This design was run with modified .lib files in place of the original ASAP7 PDK's. Gate delays, capacitances and power were changed (see the excerpt below), so these are not the results of the original ASAP7. The PDK's .lef, .gds and wire RC files are unchanged.

**src/rtl/actmem_gather_if.sv**
```systemverilog
// Bus bundle between the interleaver/testbench side and the activation-memory
// gather stage.
//   master : drives start, stall, memory_index_package and the write port;
//            observes cycle_index and the output package/status.
//   slave  : the gather stage itself.
// Lane i address occupies memory_index_package[AW*(i+1)-1 : AW*i].
// Lane i activation occupies act_package[BW*(i+1)-1 : BW*i].
interface actmem_gather_if #(
  parameter int P  = 32,
  parameter int Z  = 8,
  parameter int FO = 2,
  parameter int BW = 16
);
  localparam int N  = FO * P / Z;
  localparam int CW = $clog2(N);
  localparam int AW = $clog2(P);

  logic              start;
  logic              stall;
  logic [CW-1:0]     cycle_index;
  logic [AW*Z-1:0]   memory_index_package;
  logic              wr_en;
  logic [AW-1:0]     wr_addr;
  logic [BW-1:0]     wr_data;
  logic [BW*Z-1:0]   act_package;
  logic              act_valid;
  logic              done;
  logic              busy;
  logic              lane_err;

  modport master (
    output start, stall, memory_index_package, wr_en, wr_addr, wr_data,
    input  cycle_index, act_package, act_valid, done, busy, lane_err
  );

  modport slave (
    input  start, stall, memory_index_package, wr_en, wr_addr, wr_data,
    output cycle_index, act_package, act_valid, done, busy, lane_err
  );
endinterface

```
**src/rtl/actmem_gather.sv**
```systemverilog
// Activation-memory gather stage.
// Holds the left-hand activation memory as Z banks of P/Z rows. Neuron a sits
// in bank a mod Z at row a/Z. Each RUN cycle the combinational interleaver
// returns one address per lane for the current cycle_index; every lane reads
// its own bank asynchronously and the Z results are registered as one package.
// Ports:
//   clk    : rising-edge clock
//   reset  : synchronous, active-high
//   bus    : actmem_gather_if.slave (start/stall, cycle_index out,
//            interleaver addresses in, write port, package/status out)
// Assumes Z >= 2 and P > Z so the bank-select and row fields are non-empty.

// One bank plus its lane-local address check.
module actmem_gather_lane #(
  parameter int P    = 32,
  parameter int Z    = 8,
  parameter int BW   = 16,
  parameter int LANE = 0
) (
  input  logic                  clk,
  input  logic                  wr_en_i,
  input  logic [$clog2(P/Z)-1:0] wr_row_i,
  input  logic [BW-1:0]         wr_data_i,
  input  logic [$clog2(P)-1:0]  rd_addr_i,
  output logic [BW-1:0]         rd_data_o,
  output logic                  addr_err_o
);
  localparam int ROWS = P / Z;
  localparam int AW   = $clog2(P);
  localparam int ZB   = $clog2(Z);

  logic [BW-1:0] mem_q [ROWS];

  // Contents survive reset on purpose: activations are reloaded by the host.
  always_ff @(posedge clk) begin
    if (wr_en_i) mem_q[wr_row_i] <= wr_data_i;
  end

  // Asynchronous read; a same-edge write lands after the package captures it,
  // so a colliding read returns the old value.
  assign rd_data_o  = mem_q[rd_addr_i[AW-1:ZB]];
  assign addr_err_o = (rd_addr_i[ZB-1:0] != ZB'(LANE));
endmodule

module actmem_gather #(
  parameter int P  = 32,
  parameter int Z  = 8,
  parameter int FO = 2,
  parameter int BW = 16
) (
  input  logic           clk,
  input  logic           reset,
  actmem_gather_if.slave bus
);
  localparam int N  = FO * P / Z;
  localparam int CW = $clog2(N);
  localparam int AW = $clog2(P);
  localparam int ZB = $clog2(Z);

  localparam logic [1:0] S_IDLE  = 2'd0;
  localparam logic [1:0] S_RUN   = 2'd1;
  localparam logic [1:0] S_DRAIN = 2'd2;

  logic [1:0]           state_q, state_d;
  logic [CW-1:0]        cnt_q, cnt_d;
  logic [Z-1:0][BW-1:0] pkg_q, pkg_d;
  logic                 vld_q, vld_d;
  logic                 err_q, err_d;

  logic [Z-1:0][BW-1:0] rd_data;
  logic [Z-1:0]         lane_bad;

  for (genvar g = 0; g < Z; g++) begin : g_lane
    actmem_gather_lane #(.P(P), .Z(Z), .BW(BW), .LANE(g)) u_lane (
      .clk        (clk),
      .wr_en_i    (bus.wr_en && (bus.wr_addr[ZB-1:0] == ZB'(g))),
      .wr_row_i   (bus.wr_addr[AW-1:ZB]),
      .wr_data_i  (bus.wr_data),
      .rd_addr_i  (bus.memory_index_package[AW*g +: AW]),
      .rd_data_o  (rd_data[g]),
      .addr_err_o (lane_bad[g])
    );
  end

  always_comb begin
    state_d = state_q;
    cnt_d   = cnt_q;
    pkg_d   = pkg_q;
    vld_d   = vld_q;
    err_d   = err_q;
    case (state_q)
      S_IDLE: begin
        cnt_d = '0;
        vld_d = 1'b0;
        if (bus.start) state_d = S_RUN;
      end
      S_RUN: begin
        if (!bus.stall) begin
          pkg_d = rd_data;
          vld_d = 1'b1;
          if (|lane_bad) err_d = 1'b1;
          // Terminal compare stops the counter at N-1; it never wraps.
          if (cnt_q == CW'(N - 1)) state_d = S_DRAIN;
          else                     cnt_d   = cnt_q + 1'b1;
        end
      end
      S_DRAIN: begin
        // The last package is on the outputs during this cycle; leaving
        // returns the counter to 0 so IDLE presents cycle_index 0.
        if (!bus.stall) begin
          state_d = S_IDLE;
          cnt_d   = '0;
          vld_d   = 1'b0;
        end
      end
      default: begin
        state_d = S_IDLE;
        cnt_d   = '0;
        vld_d   = 1'b0;
      end
    endcase
  end

  always_ff @(posedge clk) begin
    if (reset) begin
      state_q <= S_IDLE;
      cnt_q   <= '0;
      pkg_q   <= '0;
      vld_q   <= 1'b0;
      err_q   <= 1'b0;
    end else begin
      state_q <= state_d;
      cnt_q   <= cnt_d;
      pkg_q   <= pkg_d;
      vld_q   <= vld_d;
      err_q   <= err_d;
    end
  end

  assign bus.cycle_index = cnt_q;
  assign bus.act_package = pkg_q;
  assign bus.act_valid   = vld_q;
  // done marks the DRAIN cycle that actually retires; a stall pushes it out.
  assign bus.done        = (state_q == S_DRAIN) && !bus.stall;
  assign bus.busy        = (state_q != S_IDLE);
  assign bus.lane_err    = err_q;
endmodule
```
**src/flat_wrapper.sv**
```systemverilog
// flat-port wrapper written by rule: the top's interface ports become plain ports
module actmem_gather_flat 
#(
  parameter int P  = 32,
  parameter int Z  = 8,
  parameter int FO = 2,
  parameter int BW = 16
)
  (clk, reset, bus_start, bus_stall, bus_memory_index_package, bus_wr_en, bus_wr_addr, bus_wr_data, bus_cycle_index, bus_act_package, bus_act_valid, bus_done, bus_busy, bus_lane_err);
  actmem_gather_if #(.P(P), .Z(Z), .FO(FO), .BW(BW)) bus_i ();
  input  logic clk;
  input  logic reset;
  input wire logic [$bits(bus_i.start)-1:0] bus_start;
  input wire logic [$bits(bus_i.stall)-1:0] bus_stall;
  input wire logic [$bits(bus_i.memory_index_package)-1:0] bus_memory_index_package;
  input wire logic [$bits(bus_i.wr_en)-1:0] bus_wr_en;
  input wire logic [$bits(bus_i.wr_addr)-1:0] bus_wr_addr;
  input wire logic [$bits(bus_i.wr_data)-1:0] bus_wr_data;
  output wire logic [$bits(bus_i.cycle_index)-1:0] bus_cycle_index;
  output wire logic [$bits(bus_i.act_package)-1:0] bus_act_package;
  output wire logic [$bits(bus_i.act_valid)-1:0] bus_act_valid;
  output wire logic [$bits(bus_i.done)-1:0] bus_done;
  output wire logic [$bits(bus_i.busy)-1:0] bus_busy;
  output wire logic [$bits(bus_i.lane_err)-1:0] bus_lane_err;
  assign bus_i.start = bus_start;
  assign bus_i.stall = bus_stall;
  assign bus_i.memory_index_package = bus_memory_index_package;
  assign bus_i.wr_en = bus_wr_en;
  assign bus_i.wr_addr = bus_wr_addr;
  assign bus_i.wr_data = bus_wr_data;
  assign bus_cycle_index = bus_i.cycle_index;
  assign bus_act_package = bus_i.act_package;
  assign bus_act_valid = bus_i.act_valid;
  assign bus_done = bus_i.done;
  assign bus_busy = bus_i.busy;
  assign bus_lane_err = bus_i.lane_err;
  actmem_gather #(.P(P), .Z(Z), .FO(FO), .BW(BW)) u_core (.clk(clk), .reset(reset), .bus(bus_i));
endmodule
```
**config.mk**
```make
export PLATFORM = asap7
export DESIGN_NAME = actmem_gather_flat
export DESIGN_NICKNAME = d
export VERILOG_FILES = /design/src/rtl/actmem_gather_if.sv /design/src/rtl/actmem_gather.sv /design/src/flat_wrapper.sv
export SDC_FILE = /design/constraint.sdc
export NUM_CORES = 1
export LEC_CHECK = 0
export BC_NLDM_LIB_FILES = /design/modified/asap7sc7p5t_AO_RVT_FF_nldm_211120.lib /design/modified/asap7sc7p5t_INVBUF_RVT_FF_nldm_220122.lib /design/modified/asap7sc7p5t_OA_RVT_FF_nldm_211120.lib /design/modified/asap7sc7p5t_SIMPLE_RVT_FF_nldm_211120.lib /design/modified/asap7sc7p5t_SEQ_RVT_FF_nldm_220123.lib
export BUFFER_PORTS_ARGS = -buffer_cell BUFx2_ASAP7_75t_R
export CORE_MARGIN = 1.2
export CORE_UTILIZATION = 35
export CORNER = BC
export DETAILED_ROUTE_END_ITERATION = 7
export GPL_ROUTABILITY_DRIVEN = 0
export SYNTH_ARGS = -nofsm -noshare
export SYNTH_HDL_FRONTEND = slang
export SYNTH_HIERARCHICAL = 1
export SYNTH_MINIMUM_KEEP_SIZE = 0
export SYNTH_SLANG_ARGS = --single-unit
```
**constraint.sdc**
```tcl
# times in ps, capacitances in fF
create_clock -name clk -period 130 [get_ports clk]
set_input_delay 19.5 -clock clk [delete_from_list [all_inputs] [get_ports clk]]
set_output_delay 19.5 -clock clk [all_outputs]
set_load 10 [all_outputs]
```
**asap7_excerpts/config.mk**
```make
# Excerpt of asap7/config.mk
# The design's config.mk overrides what is set with ?=.
export DONT_USE_CELLS          = *x1p*_ASAP7* *xp*_ASAP7*
export DONT_USE_CELLS          += SDF* ICG*
export MIN_ROUTING_LAYER       ?= M2
export MIN_CLK_ROUTING_LAYER   ?= M4
export MAX_ROUTING_LAYER       ?= M7
```
**asap7_excerpts/tech.lef**
```lef
# Excerpt of asap7/lef/asap7_tech_1x_201209.lef
LAYER M2
  TYPE ROUTING ;
  DIRECTION HORIZONTAL ;
  WIDTH 0.018 ;
  PITCH 0.045 0.036 ;
END M2
LAYER M3
  TYPE ROUTING ;
  DIRECTION VERTICAL ;
  PITCH 0.036 ;
  WIDTH 0.018 ;
END M3
LAYER M4
  TYPE ROUTING ;
  DIRECTION HORIZONTAL ;
  PITCH 0.048 ;
  WIDTH 0.024 ;
END M4
LAYER M5
  TYPE ROUTING ;
  DIRECTION VERTICAL ;
  PITCH 0.048 ;
  WIDTH 0.024 ;
END M5
LAYER M6
  TYPE ROUTING ;
  DIRECTION HORIZONTAL ;
  PITCH 0.064 ;
  WIDTH 0.032 ;
END M6
LAYER M7
  TYPE ROUTING ;
  DIRECTION VERTICAL ;
  PITCH 0.064 ;
  WIDTH 0.032 ;
  TYPE ROUTING ;
  DIRECTION VERTICAL ;
END M7
# Excerpt of asap7/lef/asap7sc7p5t_28_R_1x_220121a.lef
SITE asap7sc7p5t
  CLASS CORE ;
  SIZE 0.054 BY 0.270 ;
END asap7sc7p5t
```
**asap7_excerpts/setRC.tcl**
```tcl
# Excerpt of asap7/setRC.tcl
# kohm/um and fF/um, for estimates until the routed wires are extracted.
set_layer_rc -layer M2 -resistance 4.62311E-02 -capacitance 1.84542E-01
set_layer_rc -layer M3 -resistance 3.63251E-02 -capacitance 1.53955E-01
set_layer_rc -layer M4 -resistance 2.03083E-02 -capacitance 1.89434E-01
set_layer_rc -layer M5 -resistance 1.93005E-02 -capacitance 1.71593E-01
set_layer_rc -layer M6 -resistance 1.18619E-02 -capacitance 1.76146E-01
set_layer_rc -layer M7 -resistance 1.25311E-02 -capacitance 1.47030E-01
set_wire_rc -signal -resistance 3.23151E-02 -capacitance 1.73323E-01
set_wire_rc -clock -resistance 5.13971E-02 -capacitance 1.44549E-01
```
**asap7_excerpts/modified/cells.lib**
```liberty
/* modified .lib: these are not the original PDK's values */
/* An excerpt, not the whole library; the values are the modified ones that the flow read. It holds,
   for a selection of cell families, the type with the most instances after synthesis of the first
   run. It also covers part of the worst setup path after synthesis of the first run. Delay tables
   are given for some arcs of that path, cut to the rows and columns near its slews and loads. Where
   several tables fit an arc's edges, the slowest sets its delay; tables that set no delay on this
   path are left out. The other tables are samples, cut to their first index points. Units and
   nominal conditions, the same in each file, are given once. Everything else is left out. */
/* /design/modified/asap7sc7p5t_AO_RVT_FF_nldm_211120.lib (modified) */
library (asap7sc7p5t_AO_RVT_FF_nldm_211120) {
  delay_model : table_lookup;
  capacitive_load_unit (1,ff);
  leakage_power_unit : "1pW";
  time_unit : "1ps";
  voltage_unit : "1V";
  input_threshold_pct_fall : 50;
  input_threshold_pct_rise : 50;
  nom_voltage : 0.77;
  output_threshold_pct_fall : 50;
  output_threshold_pct_rise : 50;
  slew_lower_threshold_pct_fall : 10;
  slew_lower_threshold_pct_rise : 10;
  slew_upper_threshold_pct_fall : 90;
  slew_upper_threshold_pct_rise : 90;
  lu_table_template (delay_template_7x7_x1) {
    variable_1 : input_net_transition;
    variable_2 : total_output_net_capacitance;
  }
  cell (AO21x1_ASAP7_75t_R) {
    area : 0.08748;
    leakage_power () {
      value : 55.7703;
    }
    pin (Y) {
      direction : output;
      function : "(A1 * A2) + (B)";
    }
    pin (A1) {
      direction : input;
      capacitance : 0.496006;
    }
    pin (A2) {
      direction : input;
      capacitance : 0.507338;
    }
    pin (B) {
      direction : input;
      capacitance : 0.50757;
    }
  }
  cell (AO21x2_ASAP7_75t_R) {
    area : 0.10206;
    pin (Y) {
      direction : output;
      function : "(A1 * A2) + (B)";
      timing () {
        related_pin : "B";
        timing_sense : positive_unate;
        timing_type : combinational;
        when : "(!A1 * A2)";
        cell_fall (delay_template_7x7_x1) {
          index_1 ("5, 10");
          index_2 ("1.44, 2.88");
          values ( \
            "9.27103, 10.5376", \
            "9.8458, 11.1168" \
          );
        }
      }
    }
    pin (A1) {
      direction : input;
      capacitance : 0.495708;
    }
    pin (A2) {
      direction : input;
      capacitance : 0.508446;
    }
    pin (B) {
      direction : input;
      capacitance : 0.508649;
    }
  }
}
/* /design/modified/asap7sc7p5t_INVBUF_RVT_FF_nldm_220122.lib (modified) */
library (asap7sc7p5t_INVBUF_RVT_FF_nldm_211120) {
  lu_table_template (delay_template_7x7_x1) {
    variable_1 : input_net_transition;
    variable_2 : total_output_net_capacitance;
  }
  cell (BUFx2_ASAP7_75t_R) {
    area : 0.0729;
    leakage_power () {
      value : 42.6195;
    }
    pin (Y) {
      direction : output;
      function : "A";
      timing () {
        related_pin : "A";
        timing_sense : positive_unate;
        timing_type : combinational;
        cell_fall (delay_template_7x7_x1) {
          index_1 ("5, 10");
          index_2 ("5.76, 11.52, 23.04");
          values ( \
            "14.1773, 19.245, 29.0698", \
            "15.3528, 20.419, 30.2547" \
          );
        }
      }
    }
    pin (A) {
      direction : input;
      capacitance : 0.588583;
    }
  }
  cell (BUFx6f_ASAP7_75t_R) {
    area : 0.1458;
    pin (Y) {
      direction : output;
      function : "A";
      timing () {
        related_pin : "A";
        timing_sense : positive_unate;
        timing_type : combinational;
        cell_fall (delay_template_7x7_x1) {
          index_1 ("5, 10, 20");
          index_2 ("5.76, 11.52, 23.04");
          values ( \
            "9.70389, 11.7046, 15.2538", \
            "10.9384, 12.9539, 16.4959", \
            "13.2018, 15.1804, 18.7204" \
          );
        }
      }
    }
    pin (A) {
      direction : input;
      capacitance : 1.35982;
    }
  }
  cell (INVx1_ASAP7_75t_R) {
    area : 0.04374;
    leakage_power () {
      value : 15.6558;
    }
    pin (Y) {
      direction : output;
      function : "!A";
      timing () {
        related_pin : "A";
        timing_sense : negative_unate;
        timing_type : combinational;
        cell_rise (delay_template_7x7_x1) {
          index_1 ("5, 10");
          index_2 ("0.72, 1.44, 2.88");
          values ( \
            "2.98587, 4.12121, 6.34439", \
            "3.83558, 5.088, 7.30116" \
          );
        }
      }
    }
    pin (A) {
      direction : input;
      capacitance : 0.526461;
    }
  }
}
/* /design/modified/asap7sc7p5t_OA_RVT_FF_nldm_211120.lib (modified) */
library (asap7sc7p5t_OA_RVT_FF_nldm_211120) {
  lu_table_template (delay_template_7x7_x1) {
    variable_1 : input_net_transition;
    variable_2 : total_output_net_capacitance;
  }
  power_lut_template (power_template_7x7_x1) {
    variable_1 : input_transition_time;
    variable_2 : total_output_net_capacitance;
  }
  cell (OA211x2_ASAP7_75t_R) {
    area : 0.11664;
    pin (Y) {
      direction : output;
      function : "(A1 * B * C) + (A2 * B * C)";
      timing () {
        related_pin : "A2";
        timing_sense : positive_unate;
        timing_type : combinational;
        cell_fall (delay_template_7x7_x1) {
          index_1 ("10, 20, 40");
          index_2 ("1.44, 2.88");
          values ( \
            "17.4325, 19.4943", \
            "19.6964, 21.7583", \
            "23.8686, 25.9136" \
          );
        }
      }
      timing () {
        related_pin : "B";
        timing_sense : positive_unate;
        timing_type : combinational;
        when : "(A1 * A2 * C)";
        cell_fall (delay_template_7x7_x1) {
          index_1 ("5, 10, 20");
          index_2 ("1.44, 2.88, 5.76");
          values ( \
            "18.9225, 21.0529, 24.4369", \
            "20.0943, 22.2223, 25.6141", \
            "22.4088, 24.5398, 27.933" \
          );
        }
      }
    }
    pin (A1) {
      direction : input;
      capacitance : 0.551989;
    }
    pin (A2) {
      direction : input;
      capacitance : 0.581827;
    }
    pin (B) {
      direction : input;
      capacitance : 0.445757;
    }
    pin (C) {
      direction : input;
      capacitance : 0.456206;
    }
  }
  cell (OA21x2_ASAP7_75t_R) {
    area : 0.10206;
    leakage_power () {
      value : 50.909;
    }
    pin (Y) {
      direction : output;
      function : "(A1 * B) + (A2 * B)";
      internal_power () {
        related_pin : "B";
        when : "(!A1 * A2)";
        rise_power (power_template_7x7_x1) {
          index_1 ("5, 10, 20");
          index_2 ("1.44, 2.88");
          values ( \
            "0.234366, 0.245212", \
            "0.227998, 0.238124", \
            "0.222864, 0.23011" \
          );
        }
      }
    }
    pin (A1) {
      direction : input;
      capacitance : 0.630724;
    }
    pin (A2) {
      direction : input;
      capacitance : 0.66146;
    }
    pin (B) {
      direction : input;
      capacitance : 0.649047;
    }
  }
}
/* /design/modified/asap7sc7p5t_SIMPLE_RVT_FF_nldm_211120.lib (modified) */
library (asap7sc7p5t_SIMPLE_RVT_FF_nldm_250407) {
  lu_table_template (delay_template_7x7) {
    variable_1 : input_net_transition;
    variable_2 : total_output_net_capacitance;
  }
  power_lut_template (power_template_7x7) {
    variable_1 : input_transition_time;
    variable_2 : total_output_net_capacitance;
  }
  cell (AND4x1_ASAP7_75t_R) {
    area : 0.10206;
    cell_leakage_power : 38.3349;
    leakage_power () {
      value : 38.3349;
    }
    pin (Y) {
      direction : output;
      function : "(A * B * C * D)";
      timing () {
        related_pin : "A";
        timing_sense : positive_unate;
        timing_type : combinational;
        cell_rise (delay_template_7x7) {
          index_1 ("5, 10, 20");
          index_2 ("0.72, 1.44");
          values ( \
            "11.9916, 13.8093", \
            "12.7209, 14.5378", \
            "14.3534, 16.162" \
          );
        }
      }
    }
    pin (A) {
      direction : input;
      capacitance : 0.62471;
    }
    pin (B) {
      direction : input;
      capacitance : 0.583166;
    }
    pin (C) {
      direction : input;
      capacitance : 0.581505;
    }
    pin (D) {
      direction : input;
      capacitance : 0.598553;
    }
  }
  cell (NAND2x1_ASAP7_75t_R) {
    area : 0.08748;
    cell_leakage_power : 53.3066;
    leakage_power () {
      value : 53.3066;
    }
    pin (Y) {
      direction : output;
      function : "(!A) + (!B)";
      timing () {
        related_pin : "A";
        timing_sense : negative_unate;
        timing_type : combinational;
        cell_rise (delay_template_7x7) {
          index_1 ("5, 10");
          index_2 ("0.72, 1.44");
          values ( \
            "7.13454, 8.97662", \
            "8.64246, 10.4955" \
          );
        }
      }
    }
    pin (A) {
      direction : input;
      capacitance : 0.820025;
    }
    pin (B) {
      direction : input;
      capacitance : 0.821218;
    }
  }
  cell (NOR2x1_ASAP7_75t_R) {
    area : 0.08748;
    cell_leakage_power : 32.5698;
    leakage_power () {
      value : 32.5698;
    }
    pin (Y) {
      direction : output;
      function : "(!A * !B)";
      timing () {
        related_pin : "A";
        timing_sense : negative_unate;
        timing_type : combinational;
        cell_rise (delay_template_7x7) {
          index_1 ("5, 10");
          index_2 ("0.72, 1.44");
          values ( \
            "3.50086, 4.47556", \
            "4.12969, 5.1355" \
          );
        }
      }
    }
    pin (A) {
      direction : input;
      capacitance : 0.827974;
    }
    pin (B) {
      direction : input;
      capacitance : 0.839184;
    }
  }
  cell (OR4x1_ASAP7_75t_R) {
    area : 0.10206;
    cell_leakage_power : 34.145;
    leakage_power () {
      value : 34.145;
    }
    pin (Y) {
      direction : output;
      function : "(A) + (B) + (C) + (D)";
      timing () {
        related_pin : "C";
        timing_sense : positive_unate;
        timing_type : combinational;
        cell_fall (delay_template_7x7) {
          index_1 ("5, 10, 20");
          index_2 ("0.72, 1.44, 2.88");
          values ( \
            "14.5064, 16.1782, 18.9067", \
            "15.0246, 16.6886, 19.4203", \
            "16.0494, 17.7114, 20.4432" \
          );
        }
      }
      internal_power () {
        related_pin : "D";
        rise_power (power_template_7x7) {
          index_1 ("5, 10");
          index_2 ("0.72, 1.44");
          values ( \
            "0.246708, 0.25474", \
            "0.244571, 0.252736" \
          );
        }
      }
    }
    pin (A) {
      direction : input;
      capacitance : 0.630653;
    }
    pin (B) {
      direction : input;
      capacitance : 0.589099;
    }
    pin (C) {
      direction : input;
      capacitance : 0.587841;
    }
    pin (D) {
      direction : input;
      capacitance : 0.605225;
    }
  }
  cell (XOR2x2_ASAP7_75t_R) {
    area : 0.16038;
    cell_leakage_power : 88.3232;
    leakage_power () {
      value : 88.3232;
    }
    pin (Y) {
      direction : output;
      function : "(A * !B) + (!A * B)";
      timing () {
        related_pin : "A";
        timing_sense : non_unate;
        timing_type : combinational;
        cell_rise (delay_template_7x7) {
          index_1 ("5, 10, 20");
          index_2 ("1.44, 2.88, 5.76");
          values ( \
            "19.2461, 21.4001, 25.0668", \
            "20.4687, 22.6261, 26.2921", \
            "22.5949, 24.7541, 28.4223" \
          );
        }
      }
    }
    pin (A) {
      direction : input;
      capacitance : 0.995826;
    }
    pin (B) {
      direction : input;
      capacitance : 1.08174;
    }
  }
}
/* /design/modified/asap7sc7p5t_SEQ_RVT_FF_nldm_220123.lib (modified) */
library (asap7sc7p5t_SEQ_RVT_FF_nldm_220123) {
  lu_table_template (delay_template_7x7) {
    variable_1 : input_net_transition;
    variable_2 : total_output_net_capacitance;
  }
  power_lut_template (passive_power_template_7x1) {
    variable_1 : input_transition_time;
  }
  cell (DFFHQNx1_ASAP7_75t_R) {
    area : 0.2916;
    leakage_power () {
      value : 76.856;
    }
    pin (QN) {
      direction : output;
      function : "IQN";
      timing () {
        related_pin : "CLK";
        timing_sense : non_unate;
        timing_type : rising_edge;
        cell_rise (delay_template_7x7) {
          index_1 ("5, 10");
          index_2 ("0.72, 1.44");
          values ( \
            "17.8901, 19.6557", \
            "18.7237, 20.4682" \
          );
        }
      }
    }
    pin (CLK) {
      direction : input;
      capacitance : 0.360187;
      internal_power () {
        when : "(!D * !QN)";
        fall_power (passive_power_template_7x1) {
          index_1 ("5, 10");
          values ( \
            "0.759136, 0.753008" \
          );
        }
      }
    }
    pin (D) {
      direction : input;
      capacitance : 0.428731;
    }
    ff (IQN,IQNN) {
      clocked_on : "CLK";
      next_state : "!D";
    }
  }
}
```
The following results are with the modified .lib, not the original.
## The excerpt's cells in the synthesized netlist of the first run

Cells by type:

| library cell | count | total area (µm²) |
|---|---|---|
| DFFHQNx1 | 647 | 188.665 |
| INVx1 | 547 | 23.926 |
| OA21x2 | 385 | 39.293 |
| AO21x1 | 290 | 25.369 |
| NAND2x1 | 262 | 22.920 |
| OR4x1 | 259 | 26.434 |
| OA211x2 | 256 | 29.860 |
| NOR2x1 | 137 | 11.985 |
| AND4x1 | 134 | 13.676 |
| BUFx2 | 125 | 9.112 |
| AO21x2 | 96 | 9.798 |
| BUFx6f | 46 | 6.707 |
| XOR2x2 | 1 | 0.160 |
| other types (16) | 321 | 37.485 |
| total | 3506 | 445.390 |

## Cell delays on the worst setup path before layout of the first run

No wires, ideal clock.

| start of the path | value |
|---|---|
| kind | in2reg |
| arrival at the input port | 19.5 ps |

Arcs:

| library cell | arc | edges | slew at the input (ps) | load (fF) | arc delay (ps) | arrival at the output (ps) |
|---|---|---|---|---|---|---|
| BUFx6f | A->Y | fall->fall | 0.0 | 11.17 | 10.3 | 29.8 |
| BUFx2 | A->Y | fall->fall | 9.4 | 6.30 | 15.7 | 45.5 |
| OA211x2 | A2->Y | fall->fall | 13.6 | 0.51 | 16.9 | 62.4 |
| AO21x2 | B->Y | fall->fall | 6.6 | 0.59 | 8.7 | 71.1 |
| OR4x1 | C->Y | fall->fall | 3.1 | 0.44 | 13.7 | 84.8 |
| OA211x2 | B->Y | fall->fall | 4.9 | 0.43 | 17.4 | 102.2 |

| end of the path | value |
|---|---|
| arrival | 102.2 ps |
| required time | 126.1 ps |
| slack | 24.0 ps |

The following results are with the modified .lib, not the original.
==> results of run 1 <==
[stage by stage]
step / setup TNS [ps] / util [%] / total power [mW]
after floorplan: 0 / - / 15.2
after global placement: 0 / 36.4 / 15.9
after detailed placement: 0 / 36.4 / 15.9
after CTS: -21.0 / 38.0 / 19.6
after global routing: -17.1 / 38.0 / 20.1
final: -4.67 / 38.0 / 19.6
[flip-flops by register name, indices dropped and copies added (netlist names)]
name                        cells
u_core/bus.act_package        128
u_core/bus.act_valid            1
u_core/bus.cycle_index          3
u_core/bus.lane_err             1
u_core/g_lane.u_lane/mem_q    512
u_core/state_q                  2
[area by class of cell]
| cell class | count | area share (%) |
|---|---|---|
| multi-input combinational | 2005 | 41.5 |
| sequential | 647 | 39.5 |
| timing repair buffer | 482 | 9.05 |
| inverter | 566 | 5.37 |
| clock buffer | 44 | 2.31 |
| tap | 328 | 2.00 |
| clock inverter | 13 | 0.262 |
[how the worst min path moves through the flow]
stage	to	slack, ps	startpoint	depth (start not counted)
finish	u_core/g_lane[5].u_lane/mem_q[2][7]	5	bus_wr_data[7]	4
global route	u_core/g_lane[2].u_lane/mem_q[3][3]	2	bus_wr_data[3]	5
CTS	u_core/g_lane[2].u_lane/mem_q[3][3]	0.3	bus_wr_data[3]	5
detailed placement	u_core/g_lane[2].u_lane/mem_q[1][5]	21	u_core/g_lane[2].u_lane/mem_q[1][5]	2
global placement	u_core/g_lane[2].u_lane/mem_q[1][13]	21	u_core/g_lane[2].u_lane/mem_q[1][13]	2
floorplan	u_core/g_lane[0].u_lane/mem_q[3][10]	21	bus_wr_data[10]	1
[worst max-delay path: cells and delay by family (launching register included)]
kind / cells / cell delay [ps]
buf+inv: 2 / 23
flops: 1 / 24
simple gates: 1 / 6
[routing by layer]
metal	part of all wire [%]	vias up
M2	44	18000
M6	0	0
M3	46	1661
M5	1.9	0
M1	-	12400
M4	8.5	172
M7	0	-
[placed cells by master, fill, tap and decap left out, drive strengths merged, types with 2 or more instances in the layout]
| cell type | Yosys | layout |
|---|---|---|
| AND3 | 25 | 25 |
| AND4 | 134 | 134 |
| AND5 | 2 | 2 |
| AO21 | 386 | 386 |
| BUF | 288 | 526 |
| DFFHQN | 647 | 647 |
| INV | 566 | 578 |
| NAND2 | 270 | 270 |
| NOR2 | 137 | 137 |
| OA21 | 385 | 385 |
| OA211 | 256 | 256 |
| OR3 | 144 | 144 |
| OR4 | 259 | 259 |
| OR5 | 3 | 3 |
[synthesized netlist by cell type (35+ instances only)]
master	number	area share (%)
NOR2x1	137	2.7
OR4x1	259	5.9
BUFx2	125	2.0
AND4x1	134	3.1
BUFx3	65	1.3
AO21x2	96	2.2
OR3x1	136	2.7
OA21x2	385	8.8
INVx1	547	5.4
DFFHQNx1	647	42
BUFx12f	35	2.1
NAND2x1	262	5.1
BUFx6f	46	1.5
AO21x1	290	5.7
OA211x2	256	6.7
[report_power, final]
group	leakage, nW	switching, mW	internal, mW
clock	5.65	2.18	1.56
sequential	51.3	0.613	10.4
combinational	98.4	2.37	2.47
[cell families after synthesis]
logic type | count (synthesis)
XOR/XNOR | 1
AO/OA/AOI/OAI | 1028
buffers and inverters | 854
AND/OR/NAND/NOR | 976
flip-flops | 647
[repair_timing]
action / 4_1_cts / 5_1_grt
hold buffers: 86 / 0
setup buffers: 6 / 0
hold endpoints to repair: 237 / 0
pin swaps: 1 / 0
setup endpoints to repair: 6 / 2
gates resized for setup: 18 / 0
==> metrics.yaml, run 1 <==
sta:
  setup_viol: 2
  drv_slew: 0
  slew-limit-headroom_pct: 75.3
  finalCritPeriodShare_pct: 102
  period_minus_slack_ps: 133
  tightest_slew_ps: 79.0
  rsz0062_at_grt: "true"
  finalHoldViolations: 0
  max_freq_mhz: 7520
  worst_slack_ps: -2.97
  holdWs_ps: 5.16
  finalClockSkew_ps: 5.94
layout:
  final_area_um2: 478
  drive_gt1_share_pct: 35.4
  final.fill_count: 6124
  insertedDiodeCount: 0
  multi_input_area_um2: 198
  seq_area_um2: 189
  layout.cells.non_filler: 4085
  syn_to_final_growth_pct: 7.30
  fin_nets: 3799
synth:
  synthesis.nets: 3572
  netlist_area_um2: 445
  synth_seq_cells: 647
  yosys_warnings: 41
  synth_fa_ha_area_share_pct: 0
  async_flop_share_pct: 0
  synth_comb_area_leader: "compound AO/OA/AOI/OAI gates"
  synthSimpleGateAreaFrac_pct: 21.1
  synth-seq-area-share_pct: 42.4
  syn_avg_cell_area_um2: 0.127
  synth_xor_area_share_pct: 0.0360
  ys_types: 29
  ys.flop_type: "DFFHQNx1"
  synth_compound_area_share_pct: 23.5
  syn_inst: 3506
critical_path:
  critPathCaptureType: "primary output"
  rr_startpoint: "u_core/state_q[1]"
  r2r_end: "u_core/bus.act_package[121]"
  critical_path_class: "reg -> out"
  crit_fanout: 2
  crit_top_cell: "BUFx6f"
  ff2ff_path_depth: 5
  start_kind: "register"
  crit_arrival_ps: 113
  regToRegSetupSlack_ps: 1
  path_cells: "BUFx6f, NAND2x2, BUFx6f"
  critical_path.slowest_cell: "DFFHQNx1"
  setup.worst_path.end: "bus_busy"
  max_stage_delay_ps: 24
  startpoint: "u_core/state_q[1]"
  required_ps: 111
place:
  placed_area_um2: 458
  io_buffers: 200
  pre_cts_ws_ps: 1.31
  dpl.hpwl_um: 7530
  dpl.cell_count: 3936
floorplanning:
  coreArea_um2: 1260
  initial_core_util_pct: 35.4
  die_x_um: 38.1
  die_y_um: 38.1
  ios: 201
  rows: 131
  die-area_um2: 1450
global_route:
  grt_start_max_net_pins: 45
  gr-max-usage-layer: "M2"
  grt-ovfl-total: 0
  m4_usage_pct: 1.61
  grt_pass1_vias: 27200
  grt_util_m3_pct: 17.5
  grt_usage_pct: 9.02
  grt_pass1_wl_um: 16500
  use_m2_pct: 23.8
drt:
  m3_length_um: 5220
  ant_nets: 0
  wire_per_inst_um: 2.79
  firstDrtPassIters: 4
  drtIter0Drc: 932
  wl_m4_um: 970
  drt-total-wl_um: 11400
  m2_length_um: 4990
  vias: 32200
  viasPerCell: 7.88
  drc: 0
flow_run:
  max_cap_violations: 0
cts:
  cts_buffers: 31
  clk_latency_ps: 58
  clk_pin_slew_worst_paths_ps: 10
  cts_tree: "built"
  cts_root_buf: "BUFx8"
  h-tree-depth: 1
  cts_sinks: 647
  clock_path_buffers: 3
status:
  violations: "negative setup slack"
  status: "finished with violations"
power:
  leakage_nw: 155
  ir_drop_uv: 14500
  cellPowerDensity_nw_per_um2: 40900
hold_path:
  hp-class: "in -> reg"
(Power assumes the default switching activity.)
==> run 2, diff against run 1 <==
ABC_AREA = 1   (was default)
The following results are with the modified .lib, not the original.
==> metrics.yaml, run 2 <==
status:
  status: "finished clean"
critical_path:
  critical_path.slowest_cell: "DFFHQNx1"
  path_cells: "INVx1, NOR2x1, INVx2, NOR2x1, BUFx6f"
  ff2ff_path_depth: 10
  r2r_end: "u_core/bus.act_package[9]"
  max_stage_delay_ps: 22
  rr_startpoint: "u_core/state_q[0]"
  crit_fanout: 3
  critical_path_class: "reg -> out"
  crit_arrival_ps: 106
  critPathCaptureType: "primary output"
  crit_top_cell: "NOR2x1"
  start_kind: "register"
  required_ps: 111
  regToRegSetupSlack_ps: 6
drt:
  drc: 0
  drt-total-wl_um: 11600
  drtIter0Drc: 425
  ant_nets: 0
  wire_per_inst_um: 2.45
  vias: 33100
  firstDrtPassIters: 4
  viasPerCell: 6.99
synth:
  ys_types: 22
  netlist_area_um2: 541
  async_flop_share_pct: 0
  post-synth-top-count-cell: "INVx1"
  synthesis.nets: 4116
  yosys_warnings: 41
  ys.flop_type: "DFFHQNx1"
  synth-seq-area-share_pct: 34.9
  syn_avg_cell_area_um2: 0.134
  synthTopCellsByArea: "DFFHQNx1 35%, AOI21x1 17%, AOI211x1 12%, NOR2x1 12%, NOR3x1 7.7%"
  synthTopCellsByCount: "806 x INVx1, 777 x AOI21x1, 724 x NOR2x1"
  synth_seq_cells: 647
  synth_top_cell_area_share_pct: 34.9
  syn_inst: 4050
  synth_top_area_cell: "DFFHQNx1"
floorplanning:
  coreArea_um2: 1540
  die-area_um2: 1740
  die_x_um: 41.7
  die_y_um: 41.7
  rows: 145
  initial_core_util_pct: 35.2
  ios: 201
cts:
  clock_path_buffers: 3
  clk_latency_ps: 55
  cts_sinks: 647
  cts_tree: "built"
  clk_pin_slew_worst_paths_ps: 13
  cts_buffers: 34
  h-tree-depth: 2
  cts_root_buf: "BUFx8"
power:
  power_switching_share_pct: 32.2
  ir_drop_uv: 10300
  p_int_mw: 14.0
  fin_total_pwr_mw: 20.6
  p_switching_mw: 6.64
  leakage_nw: 159
  cellPowerDensity_nw_per_um2: 35500
  power.share.clock_pct: 19.5
  sequentialPowerShare_pct: 54.4
  pwr-share-comb_pct: 26.1
sta:
  rsz0062_at_grt: "true"
  max_freq_mhz: 7960
  finalHoldViolations: 0
  setup_viol: 0
  slew-limit-headroom_pct: 75.0
  finalCritPeriodShare_pct: 96.6
  drv_slew: 0
  period_minus_slack_ps: 126
  tightest_slew_ps: 80.0
  finalClockSkew_ps: 6.47
  worst_slack_ps: 4.42
layout:
  fin_nets: 4412
  syn_to_final_growth_pct: 7.47
  largest_reg_flops: 512
  drive_gt1_share_pct: 17.3
  mostFrequentLayoutCell: "INVx1"
  insertedDiodeCount: 0
  layout.cells.non_filler: 4732
  final_area_um2: 581
  regMostFlops: "u_core/g_lane.u_lane/mem_q"
  layout_common_cells: "806 x INVx1, 777 x AOI21x1, 722 x NOR2x1"
  final_util_pct: 37.8
  final.fill_count: 7427
global_route:
  grt-ovfl-total: 0
  grt_pass1_wl_um: 17700
  grt_start_max_net_pins: 45
  grt_pass1_vias: 30700
  grt_usage_pct: 7.95
hold_path:
  hp-class: "in -> reg"
  whs_path_depth: 4
  worstHoldStart: "bus_wr_data[10]"
  whs_endpoint: "u_core/g_lane[2].u_lane/mem_q[2][10]"
place:
  dpl.hpwl_um: 8050
  io_buffers: 200
  pre_cts_ws_ps: 10.3
  dpl.cell_count: 4532
  placed_area_um2: 556
flow_run:
  max_cap_violations: 0
==> run 2: changes by cell type after synthesis, moves of 130 or more <==
| cell | before | now |
|---|---|---|
| AOI21x1 | 0 | 777 |
| NOR2x1 | 137 | 724 |
| AOI211x1 | 0 | 385 |
| OA21x2 | 385 | 1 |
| AO21x1 | 290 | 2 |
| NAND2x1 | 262 | 1 |
| NOR3x1 | 0 | 260 |
| INVx1 | 547 | 806 |
| OR4x1 | 259 | 0 |
| OA211x2 | 256 | 0 |
| OR3x1 | 136 | 0 |
| AND4x1 | 134 | 4 |
==> run 2: cell type report <==
cell class	instances	area (µm²)	share of cell area (%)
timing repair buffer	552	50.4	8.67
clock inverter	15	2.06	0.354
multi-input combinational	2274	280	48.2
sequential	647	189	32.5
clock buffer	44	12.0	2.06
tap	363	10.6	1.82
inverter	837	37.3	6.42
==> run 2: stage by stage <==
step | hold WS, ps | TNS [ps]
floorplan | 16.4 | 0
detailed placement | 17.0 | 0
finish | 4.98 | 0
CTS | 0.0826 | -2.47
global route | 3.38 | -14.6
global placement | 17.0 | 0
==> run 2: power by group through the flow <==
| stage | registers [mW] | clock network, mW | logic (mW) |
|---|---|---|---|
| 5_1_grt | 11.3 | 4.31 | 5.81 |
| 6_report | 11.2 | 4.01 | 5.39 |
| 3_5_place_dp | 11.4 | 0 | 5.33 |
| 4_1_cts | 11.2 | 4.11 | 5.44 |
| 3_3_place_gp | 11.4 | 0 | 5.27 |
| 2_1_floorplan | 11.3 | 0 | 4.60 |
==> run 2: how the worst max path moves through the flow <==
stage                            from                                   end  slack, ps  cells after the start
floorplan              bus_wr_addr[1]  u_core/g_lane[4].u_lane/mem_q[3][10]         44                      6
global placement       bus_wr_addr[3]  u_core/g_lane[2].u_lane/mem_q[1][13]         12                      5
detailed placement     bus_wr_addr[3]  u_core/g_lane[2].u_lane/mem_q[1][13]         10                      5
CTS                 u_core/state_q[0]                              bus_done         -2                      5
global route        u_core/state_q[0]                              bus_done         -3                      5
finish              u_core/state_q[0]                              bus_done          4                      5
==> run 2: critical path: cells and delay by family, from the launching register on <==
family,cells,cell delay [ps]
buf+inv,3,18
simple gates,2,9
flops,1,22
==> run 2: kinds of logic after synthesis <==
family / after synthesis / share of synthesized area, %
flip-flops: 647 / 34.9
buffers and inverters: 1129 / 13.3
AO/OA/AOI/OAI: 1165 / 29.3
AND/OR/NAND/NOR: 1109 / 22.5
==> run 2: layer usage <==
metal  wire (µm)  part of all wire (%)  vias up  track usage (%)
M7             0                     0        -                0
M3          5530                    48     1009             15.8
M2          5150                    44    18400             20.2
M6             0                     0        0                0
M4           684                   5.9      189             1.47
M5           227                   2.0        0             1.09
M1             -                     -    13500                -
==> run 2: timing repair <==
action | CTS | global route
pin swaps | 2 | 1
resized for setup | 14 | 12
hold buffers | 132 | 0
endpoints found under the hold margin | 521 | 0
setup buffers | 2 | 8
setup endpoints to repair | 5 | 2
==> run 3, diff against run 2 <==
clock period = 140 ps   (was 130 ps; I/O delays follow)
The following results are with the modified .lib, not the original.
==> metrics.yaml, run 3 (synthesized netlist as in run 2, its figures left out) <==
status:
  status: "finished clean"
place:
  io_buffers: 200
  dpl.hpwl_um: 8000
sta:
  finalClockSkew_ps: 4.51
  setup_viol: 0
  slew-limit-headroom_pct: 65.8
  period_minus_slack_ps: 130
  tns_ps: 0
  finalHoldViolations: 0
  tightest_slew_ps: 109
  drv_slew: 0
  rsz0062_at_grt: "false"
  max_freq_mhz: 7690
  finalCritPeriodShare_pct: 92.9
  holdWs_ps: 6.45
cts:
  h-tree-depth: 2
  clk_latency_ps: 53
  cts_tree: "built"
  cts_root_buf: "BUFx8"
  clock_path_buffers: 3
  clk_pin_slew_worst_paths_ps: 13
  cts_buffers: 35
  cts_sinks: 647
global_route:
  grt-ovfl-total: 0
  grt_pass1_wl_um: 17700
  grt_start_max_net_pins: 47
  grt_usage_pct: 7.96
  grt_pass1_vias: 30500
floorplanning:
  ios: 201
  die_y_um: 41.7
  die-area_um2: 1740
  coreArea_um2: 1540
  die_x_um: 41.7
  rows: 145
  initial_core_util_pct: 35.2
hold_path:
  whs_endpoint: "u_core/bus.act_package[100]"
  hp-class: "in -> reg"
  whs_path_depth: 6
  worstHoldStart: "bus_memory_index_package[33]"
critical_path:
  rr_startpoint: "u_core/state_q[0]"
  r2r_end: "u_core/bus.act_package[47]"
  regToRegSetupSlack_ps: 20
  critical_path.slowest_cell: "DFFHQNx1"
  max_stage_delay_ps: 24
  critical_path_class: "reg -> out"
  crit_fanout: 4
  path_cells: "NOR2x1, INVx1, NOR2x1, BUFx4f"
  start_kind: "register"
  critPathCaptureType: "primary output"
  ff2ff_path_depth: 10
  crit_top_cell: "NOR2x1"
  crit_arrival_ps: 109
  required_ps: 119
drt:
  wire_per_inst_um: 2.48
  vias: 33200
  m2_length_um: 5280
  viasPerCell: 7.08
  drc: 0
  firstDrtPassIters: 4
  drt-total-wl_um: 11600
  ant_nets: 0
  drtIter0Drc: 407
  wl_m4_um: 605
  m3_length_um: 5480
flow_run:
  max_cap_violations: 0
layout:
  layout_common_cells: "814 x INVx1, 777 x AOI21x1, 724 x NOR2x1"
  insertedDiodeCount: 0
  largest_reg_flops: 512
  mostFrequentLayoutCell: "INVx1"
  drive_gt1_share_pct: 16.3
  multi_input_area_um2: 280
  final.fill_count: 7415
  regMostFlops: "u_core/g_lane.u_lane/mem_q"
  seq_area_um2: 189
  fin_nets: 4374
  syn_to_final_growth_pct: 6.49
power:
  fin_total_pwr_mw: 19.1
  ir_drop_uv: 10000
  leakage_nw: 156
  cellPowerDensity_nw_per_um2: 33100
-- run 3: worst max-delay path by stage --
| stage | cells past startpoint | start | endpoint | slack [ps] |
|---|---|---|---|---|
| global route | 4 | u_core/state_q[1] | bus_done | 2 |
| finish | 4 | u_core/state_q[1] | bus_done | 10 |
| CTS | 4 | u_core/state_q[1] | bus_done | 1 |
| global placement | 6 | bus_wr_addr[4] | u_core/g_lane[1].u_lane/mem_q[3][3] | 14 |
| floorplan | 6 | bus_wr_addr[1] | u_core/g_lane[4].u_lane/mem_q[3][10] | 52 |
| detailed placement | 6 | bus_wr_addr[4] | u_core/g_lane[1].u_lane/mem_q[3][4] | 14 |
-- run 3: critical path, delay by kind of cell (launching register included) --
family                 cells  cell delay, ps
buffers and inverters      2              19
DFF                        1              24
and+or+nand+nor            2              11
-- run 3: layer usage --
layer | up-vias | share of wire (%) | GRT usage [%]
M2 | 18600 | 45 | 20.4
M1 | 13400 | - | -
M5 | 0 | 2.4 | 1.47
M4 | 204 | 5.2 | 1.17
M6 | 0 | 0 | 0
M7 | - | 0 | 0
M3 | 1032 | 47 | 15.6
-- run 3: timing repair --
action	in CTS	in global routing
endpoints found under the hold margin	378	0
endpoints found under the setup margin	1	0
setup buffers	1	0
hold buffers	113	0
resized for setup	2	0
-- run 3: area by class of cell --
type | count | share of cell area, %
tap | 363 | 1.84
clock buffer | 41 | 2.02
clock inverter | 20 | 0.294
timing repair buffer | 513 | 7.99
sequential | 647 | 32.8
multi-input combinational | 2274 | 48.6
inverter | 837 | 6.47
-- run 3: through the flow --
step / cells / area, µm² / setup WS, ps / utilization, %
after floorplan: 4050 / 541 / 52.1 / -
after global placement: 4520 / 554 / 14.4 / 36.1
after detailed placement: 4520 / 554 / 14.5 / 36.1
after CTS: 4695 / 576 / 0.970 / 37.5
after global routing: 4695 / 576 / 1.77 / 37.5
final: 4695 / 576 / 9.97 / 37.5
-- run 3: report_power, final --
part / switching (mW) / total, mW / leakage [nW] / internal [mW]
clock network: 2.13 / 3.68 / 6.16 / 1.55
registers: 0.602 / 10.4 / 51.3 / 9.82
logic: 3.41 / 4.96 / 98.6 / 1.54
total: 6.15 / 19.1 / 156 / 12.9
